===== config.mk =====
export PLATFORM = ihp-sg13g2
export DESIGN_NAME = decoder_scan_n
export DESIGN_NICKNAME = d
export VERILOG_FILES = /design/src/rtl/decoder_scan_pkg.sv /design/src/rtl/decoder_scan_presc.sv /design/src/rtl/decoder_scan_n.sv
export SDC_FILE = /design/constraint.sdc
export NUM_CORES = 1
export LEC_CHECK = 0
export BUFFER_PORTS_ARGS = -buffer_cell sg13g2_buf_2
export CORE_ASPECT_RATIO = 1.5
export CORE_MARGIN = 35
export CORE_UTILIZATION = 29
export CTS_CLUSTER_SIZE = 4
export DETAILED_ROUTE_END_ITERATION = 8
export PLACE_DENSITY = 0.51
export SLEW_MARGIN = 20
export SYNTH_ARGS = -nofsm -noshare
export SYNTH_HDL_FRONTEND = slang
export SYNTH_HIERARCHICAL = 1
export SYNTH_SLANG_ARGS = --single-unit

===== constraint.sdc =====
create_clock -name i_clk -period 1.7 [get_ports i_clk]
set_input_delay 0.34 -clock i_clk [delete_from_list [all_inputs] [get_ports i_clk]]
set_output_delay 0.34 -clock i_clk [all_outputs]
set_load 0.005 [all_outputs]

===== src/rtl/decoder_scan_pkg.sv =====
// rtl/decoder_scan_pkg.sv - shared state enum, strobe helper and all-off constant for decoder_scan_n
package decoder_scan_pkg;

  localparam int MAX_OUT_N = 256;

  typedef logic [MAX_OUT_N-1:0] wide_t;

  typedef enum logic [1:0] {
    DIRECT = 2'd0,
    SCAN   = 2'd1,
    BLANK  = 2'd2
  } state_t;

  localparam wide_t ALL_OFF = '1;

  // Callers slice the low 2**SEL_W bits; supports SEL_W up to 8.
  function automatic wide_t onehot_n(input int idx);
    return ~(wide_t'(1) << idx);
  endfunction

endpackage


===== src/rtl/decoder_scan_presc.sv =====
// rtl/decoder_scan_presc.sv - scan-rate prescaler with clear, hold and terminal-count pulse
module decoder_scan_presc
  import decoder_scan_pkg::*;
#(
  parameter int DIV_W = 16
) (
  input  logic             i_clk,
  input  logic             i_rst,
  input  logic             i_clr,
  input  logic             i_run,
  input  logic [DIV_W-1:0] i_div,
  output logic             o_tc
);

  logic [DIV_W-1:0] cnt_q, cnt_d;
  logic             tc;

  // >= so a live lowering of i_div below the running count still terminates
  assign tc   = i_run && !i_clr && (cnt_q >= i_div);
  assign o_tc = tc;

  always_comb begin
    cnt_d = cnt_q;
    if (i_clr) begin
      cnt_d = '0;
    end else if (i_run) begin
      cnt_d = tc ? '0 : cnt_q + DIV_W'(1);
    end
  end

  always_ff @(posedge i_clk) begin
    if (i_rst) begin
      cnt_q <= '0;
    end else begin
      cnt_q <= cnt_d;
    end
  end

endmodule


===== src/rtl/decoder_scan_n.sv =====
// rtl/decoder_scan_n.sv - registered active-low one-of-N decoder with auto-scan; DECODER_SCAN_BLANK_EN adds a blank cycle per step
module decoder_scan_n
  import decoder_scan_pkg::*;
#(
  parameter int SEL_W = 3,
  parameter int DIV_W = 16
) (
  input  logic                  i_clk,
  input  logic                  i_rst,
  input  logic                  i_en,
  input  logic                  i_mode,
  input  logic [SEL_W-1:0]      i_sel,
  input  logic [DIV_W-1:0]      i_div,
  input  logic [SEL_W-1:0]      i_last,
  output logic [(2**SEL_W)-1:0] o_y,
  output logic [SEL_W-1:0]      o_idx,
  output logic                  o_tick
);

  localparam int                 OUT_N = 2**SEL_W;
  localparam logic [OUT_N-1:0]   Y_OFF = ALL_OFF[OUT_N-1:0];

  state_t             state_q, state_d;
  logic [SEL_W-1:0]   idx_q, idx_d, idx_nxt;
  logic [OUT_N-1:0]   y_q, y_d;
  logic               tick_q, tick_d;
  logic               presc_clr, presc_run, presc_tc;

  function automatic logic [OUT_N-1:0] strobe(input logic [SEL_W-1:0] idx);
    wide_t w;
    w = onehot_n(int'(idx));
    return w[OUT_N-1:0];
  endfunction

  decoder_scan_presc #(.DIV_W(DIV_W)) u_presc (
    .i_clk (i_clk),
    .i_rst (i_rst),
    .i_clr (presc_clr),
    .i_run (presc_run),
    .i_div (i_div),
    .o_tc  (presc_tc)
  );

  // >= so lowering i_last below the current index wraps on the next advance
  assign idx_nxt = (idx_q >= i_last) ? '0 : idx_q + SEL_W'(1);

  always_comb begin
    state_d   = state_q;
    idx_d     = idx_q;
    y_d       = y_q;
    tick_d    = 1'b0;
    presc_clr = 1'b0;
    presc_run = 1'b0;
    if (!i_mode) begin
      state_d   = DIRECT;
      presc_clr = 1'b1;
      idx_d     = i_sel;
      y_d       = i_en ? strobe(i_sel) : Y_OFF;
    end else if (state_q == DIRECT) begin
      state_d   = SCAN;
      presc_clr = 1'b1;
      idx_d     = '0;
      y_d       = i_en ? strobe('0) : Y_OFF;
    end else begin
      case (state_q)
        SCAN: begin
          presc_run = i_en;
          if (!i_en) begin
            y_d = Y_OFF;
          end else if (presc_tc) begin
`ifdef DECODER_SCAN_BLANK_EN
            state_d = BLANK;
            y_d     = Y_OFF;
`else
            idx_d   = idx_nxt;
            y_d     = strobe(idx_nxt);
            tick_d  = 1'b1;
`endif
          end else begin
            y_d = strobe(idx_q);
          end
        end
`ifdef DECODER_SCAN_BLANK_EN
        BLANK: begin
          if (!i_en) begin
            y_d = Y_OFF;
          end else begin
            state_d = SCAN;
            idx_d   = idx_nxt;
            y_d     = strobe(idx_nxt);
            tick_d  = 1'b1;
          end
        end
`endif
        default: state_d = DIRECT;
      endcase
    end
  end

  always_ff @(posedge i_clk) begin
    if (i_rst) begin
      state_q <= DIRECT;
      idx_q   <= '0;
      y_q     <= Y_OFF;
      tick_q  <= 1'b0;
    end else begin
      state_q <= state_d;
      idx_q   <= idx_d;
      y_q     <= y_d;
      tick_q  <= tick_d;
    end
  end

  assign o_y    = y_q;
  assign o_idx  = idx_q;
  assign o_tick = tick_q;

endmodule


==> flow_summary.json, run 1 <==
{
  "outcome": "finished clean",
  "cts_root_buf": "buf_4",
  "ir_drop_mv": 1.76,
  "tightest_slew_ns": 0.381,
  "wl_metal3_um": 3290,
  "synth_common_cells": "nor2_1, dfrbpq_1, o21ai_1",
  "synth.largest_area_cell": "dfrbpq_1",
  "totalPowerFinal_mw": 1.39,
  "post-route-period-util_pct": 89.9,
  "required_ns": 1.81,
  "crit_family": "simple AND/OR/NAND/NOR gates",
  "slowest_delay_ns": 0.22,
  "vias_per_cell": 5.63,
  "multi_input_area_sq_mm": 0.00185,
  "drv_fanout": 0,
  "final_nets": 363,
  "syn_area_per_cell_sq_um": 14.6,
  "htree_levels": 3,
  "vias": 1903,
  "finalWirelength_um": 8090,
  "netlist-cell-type-count": 31,
  "grtUsageTotal_pct": 3.50,
  "cap_violations": 0,
  "start_kind": "flop",
  "post_dp_cell_area_sq_mm": 0.00412,
  "rows": 35,
  "initial_utilization_pct": 29.7,
  "clk_path_buf_depth": 2,
  "reg2regPathDepth": 11,
  "synth_area_sq_mm": 0.00353,
  "die_w_um": 160,
  "crit_fanout": 6,
  "power_density_mw_per_mm2": 324,
  "synth.top_cell.area_share_pct": 40.3,
  "regArea_sq_mm": 0.00142,
  "critPathBufInv": 2,
  "max_freq_mhz": 654,
  "synthTopCellsByArea": "dfrbpq_1, nor2_1, xnor2_1",
  "cts.sinks": 29,
  "drtIter0Drc": 89,
  "detail_route.wl_per_cell_um": 23.9,
  "first_global_vias": 1866,
  "final-hold-violation-count": 0,
  "layout-drive-gt1-share_pct": 16.3,
  "synth_cells": 241,
  "fin_util_pct": 36.2,
  "slew_viol_final": 0,
  "synth_ff_type": "dfrbpq_1",
  "setup_viol": 0,
  "gp_congestion": 0.521,
  "grt_max_degree": 9,
  "ys_ff_latch": 29,
  "fin_crit_ns": 1.53,
  "cts_buffers": 9,
  "cp.arrival_ns": 1.64,
  "cpMostUsedCell": "a21o_1",
  "antenna_found_initial": 0,
  "cts_hold_buf": 0,
  "drc": 0,
  "coreArea_sq_mm": 0.0119,
  "diodes": 0,
  "worst-path-stages": 11,
  "synth_seq_area_share_pct": 40.3,
  "grt_pass1_wl_um": 12400,
  "ios": 38,
  "fillCellCount": 843,
  "dpl.hpwl_um": 6710,
  "wl_metal4_um": 346,
  "yosysMostFrequentCell": "nor2_1",
  "clk_latency_ns": 0.22,
  "crit_slowest_cell": "dfrbpq_1",
  "rsz0062_at_grt": "false",
  "port_buffers": 37,
  "path_cells": "nor2b_1 -> a21oi_1 -> and3_1 -> nor4_1 -> nand2_1 -> o21ai_1 -> buf_8 -> buf_1 -> nand3_1 -> a21o_1 -> a21o_1",
  "synth_warnings": 4,
  "finClkSkew_ns": 0.00515,
  "rrSetupSlack_ns": 0.17,
  "endpoint_kind": "flop",
  "hold_depth": 2,
  "tapCellCount": 0,
  "path_clk_slew_ns": 0.04,
  "die_area_sq_mm": 0.0328,
  "dr.pass1.iters": 4,
  "fin_area_sq_mm": 0.00429,
  "wl_metal2_um": 4460,
  "hp-class": "in2reg",
  "cts_tree": "done",
  "syn_to_final_growth_pct": 21.7,
  "die_y_um": 205,
  "overflow": 0,
  "ant_nets": 0,
  "slew_headroom_pct": 84.8,
  "leakage_nw": 476,
  "crit_type": "reg2reg"
}
## cells in the final DEF (no fill, tap or decap), types with 11 or more instances in the layout
cell	Yosys	final
dfrbpq_1	29	29
buf_1	0	26
nand2b_1	16	16
nor2_1	30	30
o21ai_1	20	20
buf_2	1	38
tiehi	2	29
nand3_1	13	13
nand2_1	13	11
nor2b_1	13	13
xnor2_1	13	13
inv_1	16	19
## where the power goes
group	switching, mW	internal, mW	total, mW
combinational	0.0622	0.0458	0.108
sequential	0.00402	0.904	0.908
clock	0.176	0.198	0.375
total	0.242	1.15	1.39
## what timing repair did
item                                   CTS  global route
endpoints found under the hold margin    0             0
setup endpoints to repair                0             6
gates resized for setup                  0             2
setup buffers                            0             1
## metrics by stage
stage	worst slack, ns	hold WS [ns]	TNS (ns)	instances
final	0.171	0.296	0	338
after global routing	0.0460	0.284	0	338
after detailed placement	-0.0836	0.350	-0.399	325
after floorplan	0.134	0.312	0	268
after global placement	-0.0642	0.339	-0.356	325
after CTS	0.0870	0.280	0	337
## sequential cells by signal, indices dropped and copies added (netlist names)
register,flops
o_idx,3
o_tick,1
o_y,8
state_q,1
u_presc/cnt_q,16
## kinds of logic after synthesis
family                    after synthesis  share of synthesized area (%)
and+or+nand+nor                       121                           31.1
AOI/OAI and AO/OA                      46                           13.5
xor gates and xnor gates               19                           7.82
DFF                                    29                           40.3
buffers and inverters                  24                           6.99
other                                   2                          0.411
## worst reg2reg max path, stage delays in order, from the launching register on
cell and delay, ns:
dfrbpq_1 0.22, nor2b_1 0.14, a21oi_1 0.10, and3_1 0.11
nor4_1 0.17, nand2_1 0.09, o21ai_1 0.07, buf_8 0.12
buf_1 0.09, nand3_1 0.07, a21o_1 0.13, a21o_1 0.11
## path summary, 6_finish.rpt
check,end,start
max,o_y[2],u_presc/cnt_q[10]
min,state_q[0],i_rst
max reg2reg,o_y[2],u_presc/cnt_q[10]
min reg2reg,u_presc/cnt_q[15],u_presc/cnt_q[15]
## layout make-up
type / count / share of cell area (%)
Clock buffer: 9 / 3.04
Clock inverter: 3 / 0.380
Inverter: 17 / 2.45
Multi-Input combinational cell: 186 / 43.2
Sequential cell: 29 / 33.1
Tie cell: 29 / 4.90
Timing Repair Buffer: 65 / 13.0
## layer usage
metal | track usage (%) | share of wire, % | up-vias
Metal5 | 0 | 0 | -
Metal4 | 0 | 4.3 | 0
Metal3 | 5.03 | 41 | 59
Metal2 | 9.47 | 55 | 831
Metal1 | - | - | 1013
Note: power is estimated with default switching activity, not from simulation.
==> run 2: changes to the inputs <==
--- a/config.mk
+++ b/config.mk
@@ -6,12 +6,15 @@
 export NUM_CORES = 1
 export LEC_CHECK = 0
 export BUFFER_PORTS_ARGS = -buffer_cell sg13g2_buf_2
+export CELL_PAD_IN_SITES_DETAIL_PLACEMENT = 0
+export CELL_PAD_IN_SITES_GLOBAL_PLACEMENT = 1
 export CORE_ASPECT_RATIO = 1.5
 export CORE_MARGIN = 35
-export CORE_UTILIZATION = 29
+export CORE_UTILIZATION = 44
 export CTS_CLUSTER_SIZE = 4
 export DETAILED_ROUTE_END_ITERATION = 8
-export PLACE_DENSITY = 0.51
+export PLACE_DENSITY = 0.85
+export SETUP_SLACK_MARGIN = 0.5
 export SLEW_MARGIN = 20
 export SYNTH_ARGS = -nofsm -noshare
 export SYNTH_HDL_FRONTEND = slang
==> run 2 against run 1 <==
Against the previous run:
- clock-buffer cell count is the same
- wire length shrank 0.17%
- worst setup slack gained 0.045 ns
- hold slack lost 0.020 ns
- largest cell class unchanged
- final area grew 8.0%
==> flow_summary.json, run 2 (same netlist as run 1, synthesis figures left out) <==
{
  "outcome": "finished clean",
  "max_freq_mhz": 674,
  "fillCellCount": 434,
  "tightest_slew_ns": 0.383,
  "pre_cts_ws_ns": -0.00857,
  "grt_pass1_wl_um": 12000,
  "setup_ws_ns": 0.216,
  "overflow": 0,
  "finalNonFillerCells": 357,
  "totalPowerFinal_mw": 1.40,
  "clk_path_buf_depth": 2,
  "regArea_sq_mm": 0.00144,
  "rrSetupSlack_ns": 0.22,
  "path_clk_slew_ns": 0.04,
  "cp.arrival_ns": 1.57,
  "setup_viol": 0,
  "vias_per_cell": 5.41,
  "crit_fanout": 6,
  "finalWirelength_um": 8080,
  "grtUsageTotal_pct": 4.38,
  "fin_util_pct": 60.1,
  "grt_max_degree": 9,
  "layout-drive-gt1-share_pct": 27.7,
  "cts_root_buf": "buf_4",
  "ios": 38,
  "dpl.hpwl_um": 6310,
  "rsz0062_at_grt": "true",
  "crit_type": "reg2reg",
  "crit_start": "u_presc/cnt_q[2]",
  "post-route-period-util_pct": 87.3,
  "dp.cells": 315,
  "vias": 1930,
  "finClkSkew_ns": 0.00623,
  "slew_viol_final": 0,
  "cts_hold_buf": 0,
  "hp-class": "in2reg",
  "drc": 0,
  "reg2reg_to": "o_y[5]",
  "top_register": "u_presc/cnt_q",
  "leakage_nw": 214,
  "r2r-start": "u_presc/cnt_q[2]",
  "initial_utilization_pct": 45.7,
  "htree_levels": 3,
  "start_kind": "flop",
  "die_area_sq_mm": 0.0257,
  "multi_input_area_sq_mm": 0.00196,
  "power_density_mw_per_mm2": 302,
  "drv_fanout": 0,
  "rows": 28,
  "antenna_found_initial": 0,
  "reg2regPathDepth": 11,
  "ir_drop_mv": 3.78,
  "cts_tree": "done",
  "layout_commonest_cell": "buf_1",
  "required_ns": 1.78,
  "final-hold-violation-count": 0,
  "ant_nets": 0,
  "port_buffers": 37,
  "dr.pass1.iters": 4,
  "gp_congestion": 0.504,
  "endpoint_kind": "flop",
  "cts.sinks": 29,
  "cap_violations": 0,
  "cts_buffers": 9,
  "tapCellCount": 0,
  "final_nets": 382,
  "fin_crit_ns": 1.48,
  "clk_latency_ns": 0.23,
  "mostFrequentLayoutCells": "buf_1, buf_2, tiehi, o21ai_1, dfrbpq_1",
  "crit_end": "o_y[5]",
  "coreArea_sq_mm": 0.00772,
  "diodes": 0,
  "drtIter0Drc": 94,
  "detail_route.wl_per_cell_um": 22.6,
  "largest_reg_flops": 16,
  "die_w_um": 143,
  "first_global_vias": 1869,
  "slew_headroom_pct": 84.7,
  "die_y_um": 180,
  "tns_ns": 0,
  "syn_to_final_growth_pct": 31.4
}
## run 2: worst min path at each step
stage | startpoint | to | depth (start not counted)
floorplan | u_presc/cnt_q[0] | u_presc/cnt_q[0] | 2
global placement | u_presc/cnt_q[15] | u_presc/cnt_q[15] | 2
detailed placement | u_presc/cnt_q[15] | u_presc/cnt_q[15] | 2
CTS | i_rst | o_idx[0] | 2
global route | i_rst | o_idx[0] | 2
finish | i_rst | o_idx[0] | 2
## run 2: power breakdown
group | internal (mW) | switching [mW] | total [mW]
Sequential | 0.906 | 0.00389 | 0.910
Combinational | 0.0516 | 0.0658 | 0.117
Clock | 0.198 | 0.176 | 0.375
Total | 1.16 | 0.246 | 1.40
## run 2: cell type report
type,instances,share of cell area [%]
Sequential cell,29,31.0
Clock inverter,3,0.352
Tie cell,29,4.54
Inverter,17,2.46
Timing Repair Buffer,84,16.5
Multi-Input combinational cell,186,42.3
Clock buffer,9,2.82
## run 2: repair_timing
| item | CTS | global route |
|---|---|---|
| endpoints found under the setup margin | 27 | 28 |
| setup buffers | 21 | 9 |
| resized for setup | 14 | 24 |
| pin swaps | 17 | 27 |
## run 2: routing by layer
layer / track usage (%) / routed length, um
Metal2: 12.7 / 4940
Metal3: 5.20 / 2650
Metal4: 0.481 / 486
Metal5: 0 / 0
## run 2: critical path, cell delays in order, from the launching register on
cell	delay, ns
dfrbpq_1	0.20
inv_2	0.05
a221oi_1	0.18
a221oi_1	0.14
o21ai_1	0.14
nand2_1	0.08
o21ai_1	0.07
buf_8	0.12
nand2_2	0.06
or2_1	0.11
o21ai_1	0.11
a22oi_1	0.09
## run 2: through the flow
stage	hold slack, ns	cell area (sq um)
finish	0.276	4640
global route	0.266	4640
CTS	0.264	4450
detailed placement	0.340	4110
global placement	0.346	4110
floorplan	0.312	3810
==> run 3: changes to the inputs <==
--- a/config.mk
+++ b/config.mk
@@ -6,9 +6,10 @@
 export NUM_CORES = 1
 export LEC_CHECK = 0
 export BUFFER_PORTS_ARGS = -buffer_cell sg13g2_buf_2
+export CAP_MARGIN = 10
 export CELL_PAD_IN_SITES_DETAIL_PLACEMENT = 0
 export CELL_PAD_IN_SITES_GLOBAL_PLACEMENT = 1
-export CORE_ASPECT_RATIO = 1.5
+export CORE_ASPECT_RATIO = 1.75
 export CORE_MARGIN = 35
 export CORE_UTILIZATION = 44
 export CTS_CLUSTER_SIZE = 4
==> run 3 against run 2 <==
Against the previous run:
- global-route usage about the same
- combinational power increased by 5%
- critical endpoint is now o_idx[2]
- non-clock buffer count increased by 27
- largest cell class unchanged
- first-iteration DRC count increased by 110%
- clock power about the same
- register-to-register slack about the same
- wire length increased by 7.7%
- sequential share of layout area decreased by 1.4 points
- worst setup slack got worse by 0.0070 ns
- maximum frequency decreased by 0.47%
- highest routed layer unchanged
- largest power group unchanged
- critical path depth increased by 2
- sequential power about the same
==> flow_summary.json, run 3 (same netlist as run 1, synthesis figures left out) <==
{
  "outcome": "finished clean",
  "top_register": "u_presc/cnt_q",
  "regArea_sq_mm": 0.00144,
  "crit_slowest_cell": "dfrbpq_2",
  "syn_to_final_growth_pct": 37.2,
  "dpl.hpwl_um": 6740,
  "diodes": 0,
  "crit_family": "simple AND/OR/NAND/NOR gates",
  "grt_max_degree": 9,
  "grtUsageTotal_pct": 4.42,
  "hold_depth": 2,
  "reg2regPathDepth": 13,
  "power_density_mw_per_mm2": 291,
  "slew_headroom_pct": 84.9,
  "required_ns": 1.79,
  "first_global_vias": 1868,
  "cts_root_buf": "buf_4",
  "layout-drive-gt1-share_pct": 26.8,
  "path_clk_slew_ns": 0.04,
  "detail_route.wl_per_cell_um": 22.6,
  "die_w_um": 138,
  "clk_latency_ns": 0.22,
  "coreArea_sq_mm": 0.00762,
  "layout_commonest_cell": "buf_1",
  "overflow": 0,
  "endpoint_kind": "flop",
  "fin_area_sq_mm": 0.00484,
  "vias": 2117,
  "min_from": "i_rst",
  "initial_utilization_pct": 46.3,
  "slew_viol_final": 0,
  "ir_drop_mv": 2.70,
  "r2r-start": "u_presc/cnt_q[10]",
  "clk_path_buf_depth": 2,
  "pre_cts_ws_ns": -0.0569,
  "fin_util_pct": 63.5,
  "min_to": "o_y[2]",
  "tightest_slew_ns": 0.379,
  "fillCellCount": 433,
  "start_kind": "flop",
  "cp.arrival_ns": 1.58,
  "post-route-period-util_pct": 87.7,
  "ant_nets": 0,
  "die_area_sq_mm": 0.0260,
  "slowest_delay_ns": 0.19,
  "max_freq_mhz": 671,
  "largest_reg_flops": 16,
  "final_nets": 409,
  "mostFrequentLayoutCells": "buf_1, buf_2, tiehi, o21ai_1, dfrbpq_1",
  "crit_fanout": 7,
  "setup_ws_ns": 0.209,
  "path_cells": "nor2b_2 -> buf_1 -> a21oi_2 -> and3_1 -> nor4_2 -> nand2_1 -> o21ai_1 -> buf_8 -> nand2_2 -> buf_1 -> nor3_2 -> o21ai_1 -> a21oi_1",
  "hp-class": "in2reg",
  "rsz0062_at_grt": "true",
  "drtIter0Drc": 196,
  "cts_buffers": 9,
  "reg2reg_to": "o_idx[2]",
  "crit_type": "reg2reg",
  "post_dp_cell_area_sq_mm": 0.00428,
  "port_buffers": 37,
  "drc": 0,
  "ios": 38,
  "finClkSkew_ns": 0.00469,
  "setup_viol": 0,
  "finalWirelength_um": 8700,
  "die_y_um": 188,
  "gp_congestion": 0.490,
  "dr.pass1.iters": 4,
  "vias_per_cell": 5.51,
  "fin_crit_ns": 1.49,
  "rrSetupSlack_ns": 0.21,
  "cts_tree": "done",
  "cts.sinks": 29,
  "hold_ws_ns": 0.320,
  "critPathBufInv": 3,
  "final-hold-violation-count": 0,
  "drv_fanout": 0,
  "rows": 30,
  "tapCellCount": 0,
  "antenna_found_initial": 0,
  "grt_pass1_wl_um": 12600,
  "leakage_nw": 193,
  "htree_levels": 3,
  "multi_input_area_sq_mm": 0.00196,
  "cap_violations": 0
}
run 3: cell types whose count changed in the layout (fill, tap and decap cells not counted), moves of 2 or more:
| cell | change |
|---|---|
| buf_1 | +22 |
| buf_2 | +5 |
| inv_2 | -2 |
| nor2_1 | +2 |
| nor2_2 | -2 |
run 3: layout make-up:
| class | instances | area share, % |
|---|---|---|
| clock buffer | 9 | 2.70 |
| clock inverter | 3 | 0.337 |
| tie | 29 | 4.35 |
| multi-input combinational | 186 | 40.5 |
| timing repair buffer | 111 | 20.1 |
| sequential | 29 | 29.7 |
| inverter | 17 | 2.40 |
run 3: layer usage:
layer / track usage [%] / part of all wire, % / routed length [um] / vias to the layer above
Metal1: - / - / - / 1108
Metal2: 13.5 / 59 / 5140 / 882
Metal3: 4.91 / 31 / 2660 / 127
Metal4: 0.273 / 10 / 901 / 0
Metal5: 0 / 0 / 0 / -
run 3: timing repair:
item | CTS | global route
setup buffers | 18 | 15
gates resized for setup | 31 | 9
endpoints found under the setup margin | 27 | 28
pin swaps | 28 | 24
endpoints found under the hold margin | 0 | 0
hold buffers | 0 | 0
run 3: where the power goes:
group	total (mW)	internal [mW]	switching, mW
Combinational	0.123	0.0550	0.0683
Sequential	0.909	0.906	0.00356
Clock	0.375	0.198	0.176
run 3: metrics by stage:
step                      setup TNS [ns]  cells  power, mW
after floorplan                        0    268      0.983
after global placement            -0.110    339       1.03
after detailed placement          -0.120    339       1.03
after CTS                              0    369       1.41
after global routing                   0    384       1.46
final                                  0    384       1.41
run 3: worst max-delay path by stage:
| stage | start | endpoint | slack (ns) | cells past startpoint |
|---|---|---|---|---|
| 2_1_floorplan | i_div[13] | o_y[5] | 0.25 | 11 |
| 3_3_place_gp | i_div[12] | o_idx[1] | -0.06 | 10 |
| 3_5_place_dp | i_div[13] | o_idx[1] | -0.06 | 10 |
| 4_1_cts | u_presc/cnt_q[1] | o_idx[2] | 0.26 | 12 |
| 5_1_grt | u_presc/cnt_q[10] | o_y[2] | 0.15 | 12 |
| 6_report | u_presc/cnt_q[10] | o_idx[2] | 0.21 | 13 |
